===== config.mk =====
export PLATFORM = ihp-sg13g2
export DESIGN_NAME = bist_seq_ctrl
export DESIGN_NICKNAME = d
export VERILOG_FILES = /design/src/rtl/bist_seq_ctrl.sv
export SDC_FILE = /design/constraint.sdc
export NUM_CORES = 1
export LEC_CHECK = 0
export BUFFER_PORTS_ARGS = -buffer_cell sg13g2_buf_2
export CORE_ASPECT_RATIO = 1.4
export CORE_MARGIN = 20
export CORE_UTILIZATION = 45
export DETAILED_ROUTE_END_ITERATION = 6
export GPL_ROUTABILITY_DRIVEN = 0
export PLACE_DENSITY = 0.66
export SETUP_SLACK_MARGIN = 0.05
export SYNTH_ARGS = -nofsm -noshare
export SYNTH_HDL_FRONTEND = slang
export SYNTH_SLANG_ARGS = --single-unit
export TNS_END_PERCENT = 5

===== constraint.sdc =====
create_clock -name clk -period 3.8 [get_ports clk]
set_input_delay 0.76 -clock clk [delete_from_list [all_inputs] [get_ports clk]]
set_output_delay 0.76 -clock clk [all_outputs]
set_load 0.005 [all_outputs]

===== src/rtl/bist_seq_ctrl.sv =====
`default_nettype none
// ============================================================================
// bist_seq_ctrl : LFSR pattern source + MISR compactor BIST sequencer.
// Option BIST_ZERO_PATTERN_EN appends one all-zero pattern.   Rev 1.0
// ============================================================================
module bist_seq_ctrl #(
  parameter int unsigned          PI_W      = 9,
  parameter int unsigned          PO_W      = 2,
  parameter logic [PI_W-1:0]      LFSR_TAPS = 9'h110,
  parameter logic [PI_W-1:0]      LFSR_SEED = 9'h001,
  parameter int unsigned          SIG_W     = 16,
  parameter logic [SIG_W-1:0]     MISR_POLY = 16'hB400,
  parameter int unsigned          N_PAT     = 511,
  parameter int unsigned          SETTLE    = 1
) (
  input  logic              clk,
  input  logic              rst,
  input  logic              start,
  input  logic              abort,
  input  logic [SIG_W-1:0]  exp_sig,
  input  logic [PO_W-1:0]   cut_out,
  output logic [PI_W-1:0]   cut_in,
  output logic              busy,
  output logic              done,
  output logic              pass,
  output logic [SIG_W-1:0]  signature
);

  localparam logic [PI_W-1:0] SEED        = (LFSR_SEED == '0) ? PI_W'(1) : LFSR_SEED;
  localparam logic [15:0]     LAST_PAT    = 16'(N_PAT - 1);
  localparam logic [15:0]     LAST_SETTLE = 16'(SETTLE - 1);

  typedef enum logic [1:0] {
    S_IDLE    = 2'd0,
    S_APPLY   = 2'd1,
    S_CAPTURE = 2'd2,
    S_DONE    = 2'd3
  } state_t;

  state_t            state;
  logic [PI_W-1:0]   lfsr;
  logic [SIG_W-1:0]  misr;
  logic [15:0]       pat_cnt;
  logic [15:0]       settle_cnt;
  logic [SIG_W-1:0]  misr_next;
  logic [PI_W-1:0]   lfsr_next;

  always_comb begin
    misr_next = {misr[SIG_W-2:0], 1'b0}
              ^ (misr[SIG_W-1] ? MISR_POLY : '0)
              ^ SIG_W'(cut_out);
    lfsr_next = {lfsr[PI_W-2:0], ^(lfsr & LFSR_TAPS)};
  end

`ifdef BIST_ZERO_PATTERN_EN
  logic zero_phase;
  assign cut_in = (busy && !zero_phase) ? lfsr : '0;
`else
  assign cut_in = busy ? lfsr : '0;
`endif

  assign signature = misr;

  // DONE is entered on the last capture edge with busy still set; the
  // following edge is the finalize step that compares the settled misr.
  always_ff @(posedge clk) begin
    if (rst) begin
      state      <= S_IDLE;
      lfsr       <= SEED;
      misr       <= '0;
      pat_cnt    <= '0;
      settle_cnt <= '0;
      busy       <= 1'b0;
      done       <= 1'b0;
      pass       <= 1'b0;
`ifdef BIST_ZERO_PATTERN_EN
      zero_phase <= 1'b0;
`endif
    end else if (abort && busy) begin
      state      <= S_IDLE;
      settle_cnt <= '0;
      busy       <= 1'b0;
      done       <= 1'b0;
      pass       <= 1'b0;
`ifdef BIST_ZERO_PATTERN_EN
      zero_phase <= 1'b0;
`endif
    end else if (start && !busy && !abort) begin
      state      <= S_APPLY;
      lfsr       <= SEED;
      misr       <= '0;
      pat_cnt    <= '0;
      settle_cnt <= '0;
      busy       <= 1'b1;
      done       <= 1'b0;
      pass       <= 1'b0;
`ifdef BIST_ZERO_PATTERN_EN
      zero_phase <= 1'b0;
`endif
    end else begin
      case (state)
        S_APPLY: begin
          if (settle_cnt == LAST_SETTLE) begin
            settle_cnt <= '0;
            state      <= S_CAPTURE;
          end else begin
            settle_cnt <= settle_cnt + 16'd1;
          end
        end
        S_CAPTURE: begin
          misr <= misr_next;
          lfsr <= lfsr_next;
`ifdef BIST_ZERO_PATTERN_EN
          if (zero_phase) begin
            state <= S_DONE;
          end else begin
            pat_cnt <= pat_cnt + 16'd1;
            if (pat_cnt == LAST_PAT) zero_phase <= 1'b1;
            state <= S_APPLY;
          end
`else
          pat_cnt <= pat_cnt + 16'd1;
          state   <= (pat_cnt == LAST_PAT) ? S_DONE : S_APPLY;
`endif
        end
        S_DONE: begin
          if (busy) begin
            busy <= 1'b0;
            done <= 1'b1;
            pass <= (misr == exp_sig);
`ifdef BIST_ZERO_PATTERN_EN
            zero_phase <= 1'b0;
`endif
          end
        end
        default: ;
      endcase
    end
  end

endmodule
`default_nettype wire


Word level (Yosys, flattened, before mapping). Cells that the tools add are included.

Register bits after elaboration: 62. Word-level logic and storage cells: 53.

Add/subtract/negate cells: 2. Eq/ne operators: 7. Multiplexer cells: 15. Bitwise gates (word level): 3. Reductions and logical operators: 17.

Operator list (number): two-way mux 16 bit (6); adder 16 x 1 -> 16 bit, second input constant (2); two-way mux 9 bit (3); equality test 16 bit (1); equality test 16 x 9 -> 1 bit, second input constant (1); zero test 16 bit (1); XOR 16 bit (1); XOR 16 x 2 -> 16 bit (1); parity 9 bit (1); AND reduction 2 bit (4); nonzero test 2 bit (3); equality test 2 bit, second input constant (2); two-way mux 2 bit (2); case mux 2 bit (2 select lines) (1); logical AND 1 bit (3); two-way mux 1 bit (3); inequality test 3 bit, second input constant (1); nonzero test 3 bit (1); OR reduction 3 bit (1); equality test 2 x 1 -> 1 bit, second input constant (1); zero test 1 bit (2); inequality test 2 bit, second input constant (1); OR reduction 2 bit (1); inverter 1 bit (1).

Longest topological paths before layout. Gate-level depths: netlist of run 1.

Depth after elaboration: 5. Depth in mapped cells: 7. Depth with buffers taken out: 5.

Worst setup path before layout of run 1. No wires, ideal clock.

Kind: input port to flip-flop. Start: input port abort. End: register settle_cnt[10]. Library setup time: 126 ps. Data arrival time: 1506 ps. Required time: 3674 ps. Slack: 2168 ps. Cell stages on the path: 7. Path buffers: 3. Path through: nor2_1 nand2_1 buf_1 nand3b_1 buf_1 buf_1 nor2_1.

Longest elaborated chain between the ends: 3.

Ends and longest elaborated chain: start, declared (RTL line 19) `input logic abort,`; zero test 1 bit (RTL line 88) `end else if (start && !busy && !abort) begin`; logical AND 1 bit (RTL line 88); OR reduction 3 bit (no line) (*); end signal, assigned (RTL line 107) `settle_cnt <= settle_cnt + 16'd1;`; end, declared (RTL line 44) `logic [15:0] settle_cnt;`.

Every way passes the cells marked *; elsewhere a longest branch is shown, timed or not. A chain may end at the register's enable or synchronous reset.

Final worst setup path of run 1.
Start: register busy. End: output port cut_in[8].

Longest elaborated chain between the ends: 1.

Ends and longest elaborated chain: start, declared (RTL line 23) `output logic busy,`; start signal, assigned (RTL line 73) `busy <= 1'b0;`; start signal, assigned (RTL line 82) `busy <= 1'b0;`; start signal, assigned (RTL line 94) `busy <= 1'b1;`; two-way mux 9 bit (RTL line 59) `assign cut_in = busy ? lfsr : '0;`; end, declared (RTL line 22) `output logic [PI_W-1:0] cut_in,`.

No other way between the ends.

==> results.yml, run 1 <==
synth:
  syn_area_per_cell_um2: 16.8
  ys_ff_latch: 62
  seq_area_frac_synth: 0.523
  netlist_area_um2: 5810
  synth_cell_types: 26
  synth_warnings: 1
  syn_inst: 346
setup_path:
  r2r_cells: 7
  r2r-start: "state[1]"
  start_kind: "flop"
  worstPathArrival_ns: 1.02
  cp-end-kind: "primary output"
  crit_type: "flop to primary output"
  worst_ep_required_time_ns: 3.04
  cp-startpoint: "busy"
  crit_fanout: 7
  r2r_slack_ns: 2.33
timing:
  finalSetupViolCount: 0
  worst_pin_slew_ns: 0.351
  slew_violations: 0
  fin_skew_ns: 0.00415
  period_minus_slack_ns: 1.78
  fmax_mhz: 561
  finalHoldViolations: 0
  fin_crit_sh: 0.469
  setup_tns_ns: 0
  drv_fanout: 1
  rsz0062_at_grt: "false"
  slew-limit-headroom: 0.860
floorplan:
  die_y_um: 174
  die_area_um2: 23700
  initial_core_util: 0.473
  coreArea_um2: 12300
  ioPinCount: 50
  die_w_um: 136
  taps: 0
  core.rowCount: 34
pwr:
  powerDensity_nw_per_um2: 203
  leakagePower_nw: 349
  vdd.ir_drop.worst_mv: 2.40
clock_tree:
  post_cts_resized: 0
  clock_path_buffers: 2
  insertion_delay_ns: 0.33
  clk_pin_slew_worst_paths_ns: 0.03
  cts.htree.levels: 4
  clockRootBuffer: "buf_4"
  postCtsSetupRepairBufs: 0
  cts_sinks: 62
  cts_tree: "done"
  numCtsBuffers: 17
  hold_buffers: 0
route:
  totalWireLength_mm: 10.2
  drtIter0Drc: 122
  avgRoutedWirePerCell_um: 21.2
  drc_errors: 0
  num_vias: 2592
  first_pass_iters: 4
  vias_per_cell: 5.39
  ant_nets: 0
outcome:
  violations: "max-fanout violations"
  status: "complete, but fails checks"
global_route:
  grt_max_degree: 17
  grt_pass1_vias: 2677
  grt_pass1_wl_mm: 16.4
  grt-ovfl-total: 0
  grt_usage: 0.0623
  antenna_found_initial: 0
worst_hold_path:
  hold_depth: 2
  hold_path_class: "flop to flop"
  hp-start: "pass"
placed_design:
  hpwl_mm: 8.02
  dpl-instance-area_um2: 6740
  port_buffers: 49
final_layout:
  area_growth_pct: 23.0
  drive_above_1_share: 0.148
  final_cell_area_um2: 7140
  fill_cells: 683
  antennaDiodeCount: 0
  final_nets: 503
  final_cell_mix: "62 x dfrbpq_1, 62 x tiehi, 49 x buf_2"
  multi_input_area_um2: 2580
  seq_area_um2: 3040
job:
  max_cap_viol_count: 0
[per-stage QoR]
step           hold slack, ns  worst slack [ns]  power [mW]  cells   util
2_1_floorplan           0.278              2.17       0.937    407      -
3_3_place_gp            0.290              1.80       0.958    462  0.549
3_5_place_dp            0.293              1.77       0.959    462  0.549
4_1_cts                 0.301              1.99        1.46    481  0.582
5_1_grt                 0.328              1.91        1.49    481  0.582
6_report                0.296              2.02        1.45    481  0.582
[worst max-delay path, stage by stage, from the launching register on]
cell and delay (ns):
dfrbpq_1 0.19, buf_1 0.16, buf_1 0.16, and2_1 0.11, buf_2 0.07
[cell type report]
type,instances,area share
Tie cell,62,0.0630
Sequential cell,62,0.425
Clock buffer,17,0.0549
Timing Repair Buffer,73,0.0866
Clock inverter,2,0.00152
Multi-Input combinational cell,255,0.361
Inverter,10,0.00762
[path summary, 6_finish.rpt]
path,end
setup / recovery,cut_in[8]
hold reg to reg,pass
setup reg to reg,pat_cnt[13]
hold / removal,pass
[state kept, by name, summed over array words and instances (netlist names)]
register,flops
state,2
pat_cnt,16
signature,16
lfsr,9
settle_cnt,16
pass,1
busy,1
done,1
[power by group]
part           internal [mW]  switching, mW
clock                  0.318          0.179
combinational         0.0199         0.0390
sequential             0.889        0.00358
total                   1.23          0.222
[routing by layer]
| layer | vias to the layer above | part of all wire | track usage | wire, µm |
|---|---|---|---|---|
| Metal1 | 1436 | - | - | - |
| Metal5 | - | 0 | 0 | 0 |
| Metal4 | 0 | 0.013 | 0 | 130 |
| Metal3 | 33 | 0.42 | 0.0951 | 4270 |
| Metal2 | 1123 | 0.57 | 0.160 | 5810 |
[synthesized netlist by cell type]
master	number	share of area
nor2b_1	3	0.0047
nor4_2	1	0.0037
nand3b_1	4	0.0087
dfrbpq_1	62	0.52
nor2_2	4	0.0075
tiehi	1	0.0012
and2_1	11	0.017
nand4_1	11	0.021
and4_1	2	0.0050
mux2_1	1	0.0031
nand3_1	32	0.050
inv_1	10	0.0094
xnor2_1	36	0.090
o21ai_1	1	0.0016
nand2_1	43	0.054
a21oi_1	29	0.045
nor2_1	31	0.039
or2_1	2	0.0031
xor2_1	16	0.040
and3_1	1	0.0022
a221oi_1	1	0.0025
nand2b_1	2	0.0031
nor3_1	6	0.0094
buf_1	18	0.022
a22oi_1	1	0.0019
nor4_1	17	0.032
[cells by family (layout without fill, tap and decap cells)]
kind of cell,Yosys count,after routing,synth area share
XOR/XNOR,52,52,0.130
AO/OA/AOI/OAI,32,32,0.0512
other,1,62,0.00125
AND/OR/NAND/NOR,170,170,0.260
flip-flops,62,62,0.523
buffers and inverters,28,102,0.0319
multiplexers,1,1,0.00312
(Power assumes the default switching activity.)
==> inputs of run 2 (changes only) <==
--- a/config.mk
+++ b/config.mk
@@ -11,7 +11,7 @@
 export CORE_UTILIZATION = 45
 export DETAILED_ROUTE_END_ITERATION = 6
 export GPL_ROUTABILITY_DRIVEN = 0
-export PLACE_DENSITY = 0.66
+export PLACE_DENSITY = 0.69
 export SETUP_SLACK_MARGIN = 0.05
 export SYNTH_ARGS = -nofsm -noshare
 export SYNTH_HDL_FRONTEND = slang
==> constraint.sdc (replaced) <==
create_clock -name clk -period 1.6 [get_ports clk]
set_input_delay 0.32 -clock clk [delete_from_list [all_inputs] [get_ports clk]]
set_output_delay 0.32 -clock clk [all_outputs]
set_load 0.005 [all_outputs]
==> results.yml, run 2 (synthesis gave the netlist of run 1 again) <==
pwr:
  p_comb_frac: 0.041
  switching_share: 0.154
  powerDensity_nw_per_um2: 479
  vdd.ir_drop.worst_mv: 9.61
  pwr-share-seq: 0.615
  intPower_mw: 2.92
  leakagePower_nw: 350
  pwr-share-clk: 0.343
  switching_power_mw: 0.531
outcome:
  status: "complete, but fails checks"
  violations: "max-fanout violations"
final_layout:
  final_nets: 510
  final_cell_mix: "62 x dfrbpq_1, 62 x tiehi, 52 x buf_2"
  antennaDiodeCount: 0
  fin_util: 0.586
  drive_above_1_share: 0.152
  area_growth_pct: 23.9
setup_path:
  critPathMostFrequentCell: "buf_1"
  crit_type: "flop to flop"
  crit_fanout: 8
  start_kind: "flop"
  path_cells: "nor2_1, nand2_1, buf_1, buf_1, buf_1, nand3_1, a21oi_1"
  cpLargestDelayFamily: "buffers and inverters"
  worstPathArrival_ns: 1.53
  cp-startpoint: "busy"
  r2r-start: "busy"
  path_buf_inv: 3
  slowest_stage: "dfrbpq_1"
  worst_ep_required_time_ns: 1.80
  slowest_delay_ns: 0.28
  cp-end-kind: "flop"
clock_tree:
  insertion_delay_ns: 0.33
  cts_sinks: 62
  clock_path_buffers: 2
  cts_tree: "done"
  postCtsSetupRepairBufs: 0
  cts.htree.levels: 4
  clockRootBuffer: "buf_4"
  post_cts_resized: 0
  clk_pin_slew_worst_paths_ns: 0.03
  hold_buffers: 0
  numCtsBuffers: 17
floorplan:
  initial_core_util: 0.473
  core.rowCount: 34
  die_area_um2: 23700
  ioPinCount: 50
  taps: 0
  coreArea_um2: 12300
  die_y_um: 174
  die_w_um: 136
route:
  avgRoutedWirePerCell_um: 20.9
  vias_per_cell: 5.42
  totalWireLength_mm: 10.2
  wl_metal2_mm: 5.82
  routed-wl-metal4_um: 219
  drtIter0Drc: 171
  wl_metal3_mm: 4.15
  top_layer: "Metal4"
  first_pass_iters: 4
  num_vias: 2643
  drc_errors: 0
  ant_nets: 0
timing:
  period_minus_slack_ns: 1.33
  rsz0062_at_grt: "false"
  worst_pin_slew_ns: 0.255
  finalSetupViolCount: 0
  slew-limit-headroom: 0.898
  finalHoldViolations: 0
  slew_violations: 0
  fmax_mhz: 750
  setup_tns_ns: 0
  fin_crit_sh: 0.833
  fin_skew_ns: 0.00636
  drv_fanout: 1
placed_design:
  hpwl_mm: 8.00
  port_buffers: 49
worst_hold_path:
  hold_path_class: "input pin to flop"
  hp-start: "abort"
global_route:
  grt_usage: 0.0617
  grt_pass1_wl_mm: 16.5
  antenna_found_initial: 0
  grt_pass1_vias: 2641
  grt_max_degree: 17
  grt-ovfl-total: 0
job:
  max_cap_viol_count: 0
[run 2: path summary, 6_finish.rpt]
check / endpoint / slack, ns / depth (start not counted)
max: lfsr[5] / 0.27 / 7
min: busy / 0.16 / 2
max reg2reg: lfsr[5] / 0.27 / 7
min reg2reg: done / 0.29 / 2
[run 2: final cells by class]
class | count | area (µm²)
clock buffers | 17 | 392
clock inverters | 2 | 10.9
fillers | 655 | 5080
inverters | 10 | 54.4
multi-input cells | 255 | 2580
flip-flops and latches | 62 | 3040
tie cells | 62 | 450
repair buffers | 80 | 675
[run 2: metrics by stage]
stage / hold WS, ns / std cells / instance area [µm²] / power (mW) / setup slack [ns]
after floorplan: 0.278 / 407 / 6250 / 2.22 / 0.390
after global placement: 0.286 / 468 / 6790 / 2.28 / 0.219
after detailed placement: 0.289 / 468 / 6790 / 2.28 / 0.142
after CTS: 0.141 / 487 / 7190 / 3.47 / 0.0869
after global routing: 0.134 / 488 / 7200 / 3.55 / 0.126
final: 0.165 / 488 / 7200 / 3.45 / 0.267
[run 2: power by group through the flow]
stage	logic [mW]	registers [mW]	clock network, mW
floorplan	0.0867	2.14	0
global placement	0.139	2.14	0
detailed placement	0.140	2.14	0
CTS	0.140	2.12	1.21
global route	0.160	2.12	1.26
finish	0.143	2.12	1.18
[run 2: worst reg2reg max path: stages (launching register included)]
cell      delay, ns
dfrbpq_1       0.28
nor2_1         0.11
nand2_1        0.08
buf_1          0.17
buf_1          0.17
buf_1          0.19
nand3_1        0.12
a21oi_1        0.09
[run 2: metal layers]
metal | track usage | vias to the layer above
Metal1 | - | 1441
Metal5 | 0 | -
Metal3 | 0.0911 | 50
Metal2 | 0.163 | 1152
Metal4 | 0 | 0
==> inputs of run 3 (changes only) <==
--- a/config.mk
+++ b/config.mk
@@ -11,7 +11,7 @@
 export CORE_UTILIZATION = 45
 export DETAILED_ROUTE_END_ITERATION = 6
 export GPL_ROUTABILITY_DRIVEN = 0
-export PLACE_DENSITY = 0.69
+export PLACE_DENSITY = 0.66
 export SETUP_SLACK_MARGIN = 0.05
 export SYNTH_ARGS = -nofsm -noshare
 export SYNTH_HDL_FRONTEND = slang
==> constraint.sdc (replaced) <==
create_clock -name clk -period 1.25 [get_ports clk]
set_input_delay 0.25 -clock clk [delete_from_list [all_inputs] [get_ports clk]]
set_output_delay 0.25 -clock clk [all_outputs]
set_load 0.005 [all_outputs]
==> results.yml, run 3 (synthesis gave the netlist of run 1 again) <==
setup_path:
  start_kind: "flop"
  crit_fanout: 7
  crit_type: "flop to primary output"
  cp-end-kind: "primary output"
  worst_ep_required_time_ns: 1.00
  slowest_stage: "dfrbpq_1"
  r2r_slack_ns: 0.11
  r2r_cells: 6
  r2r-start: "state[1]"
  worstPathArrival_ns: 0.92
  path_cells: "buf_4, buf_4, and2_1, buf_2"
  critPathMostFrequentCell: "buf_4"
  slowest_delay_ns: 0.20
  timing.rr.end: "settle_cnt[9]"
route:
  avgRoutedWirePerCell_um: 20.9
  totalWireLength_mm: 10.4
  drtIter0Drc: 86
  first_pass_iters: 4
  ant_nets: 0
  vias_per_cell: 5.27
  drc_errors: 0
  num_vias: 2620
global_route:
  grt_max_degree: 17
  grt_usage: 0.0636
  grt_pass1_wl_mm: 16.6
  metal3_usage: 0.0968
  grt_util_metal4: 0
  grt-ovfl-total: 0
  use_metal2: 0.164
  grt_pass1_vias: 2706
  grt-busiest-layer: "Metal2"
  antenna_found_initial: 0
final_layout:
  fin_util: 0.598
  final_cell_mix: "62 x tiehi, 60 x dfrbpq_1, 55 x buf_2"
  antennaDiodeCount: 0
  drive_above_1_share: 0.173
  final_nets: 519
  layout_commonest_cell: "tiehi"
  fin_cells: 497
  area_growth_pct: 26.4
clock_tree:
  numCtsBuffers: 17
  cts_sinks: 62
  clk_pin_slew_worst_paths_ns: 0.03
  cts.htree.levels: 4
  cts_tree: "done"
  clockRootBuffer: "buf_4"
  clock_path_buffers: 2
  insertion_delay_ns: 0.33
timing:
  finalHoldViolations: 0
  setup_tns_ns: 0
  slew-limit-headroom: 0.894
  fin_skew_ns: 0.00369
  finalSetupViolCount: 0
  fmax_mhz: 856
  rsz0062_at_grt: "true"
  drv_fanout: 1
  slew_violations: 0
  fin_crit_sh: 0.934
  period_minus_slack_ns: 1.17
  worst_pin_slew_ns: 0.265
  hold-worst-slack_ns: 0.0689
worst_hold_path:
  hold_path_class: "input pin to flop"
  hold_end: "busy"
  hold_depth: 2
  hp-start: "abort"
floorplan:
  die_area_um2: 23700
  die_w_um: 136
  ioPinCount: 50
  coreArea_um2: 12300
  die_y_um: 174
  taps: 0
  core.rowCount: 34
  initial_core_util: 0.473
pwr:
  powerDensity_nw_per_um2: 605
  leakagePower_nw: 338
  power.total_mw: 4.44
  vdd.ir_drop.worst_mv: 7.19
placed_design:
  hpwl_mm: 8.09
  placedCellCount: 478
  port_buffers: 49
outcome:
  violations: "max-fanout violations"
  status: "complete, but fails checks"
job:
  max_cap_viol_count: 0
[run 3: final cells by class]
cell class              count  area (µm²)
tie cells                  62         450
repair buffers             89         791
inverters                  10        54.4
multi-input cells         255        2600
clock buffers              17         392
flip-flops and latches     62        3040
clock inverters             2        10.9
fillers                   672        4940
[run 3: worst max-delay path by stage]
stage | from | end | slack [ns]
final | busy | cut_in[8] | 0.08
after CTS | busy | cut_in[8] | 0.03
after global routing | busy | cut_in[8] | 0.002
after global placement | abort | lfsr[1] | 0.04
after floorplan | state[1] | settle_cnt[11] | 0.05
after detailed placement | abort | pat_cnt[13] | 0.01
[run 3: repair_timing]
action,CTS,global route
setup buffers,0,0
resized for setup,3,7
pin swaps,0,3
setup endpoints to repair,8,38
hold buffers,0,0
[run 3: through the flow]
| stage | worst slack [ns] | cell area [µm²] |
|---|---|---|
| 3_5_place_dp | 0.0149 | 6890 |
| 2_1_floorplan | 0.0544 | 6250 |
| 5_1_grt | 0.00157 | 7340 |
| 3_3_place_gp | 0.0432 | 6890 |
| 6_report | 0.0821 | 7340 |
| 4_1_cts | 0.0283 | 7300 |
[run 3: where the power goes]
group	switching [mW]	internal, mW
logic	0.125	0.0747
registers	0.00982	2.70
clock network	0.558	0.967
[run 3: metal layers]
metal	part of all wire	wire length [µm]
Metal5	0	0
Metal2	0.57	5880
Metal3	0.42	4370
Metal4	0.013	137
[run 3: critical path: cells and delay by family, from the launching register on]
family,cells,cell delay [ns]
buffers and inverters,3,0.30
DFF,1,0.20
and+or+nand+nor,1,0.09
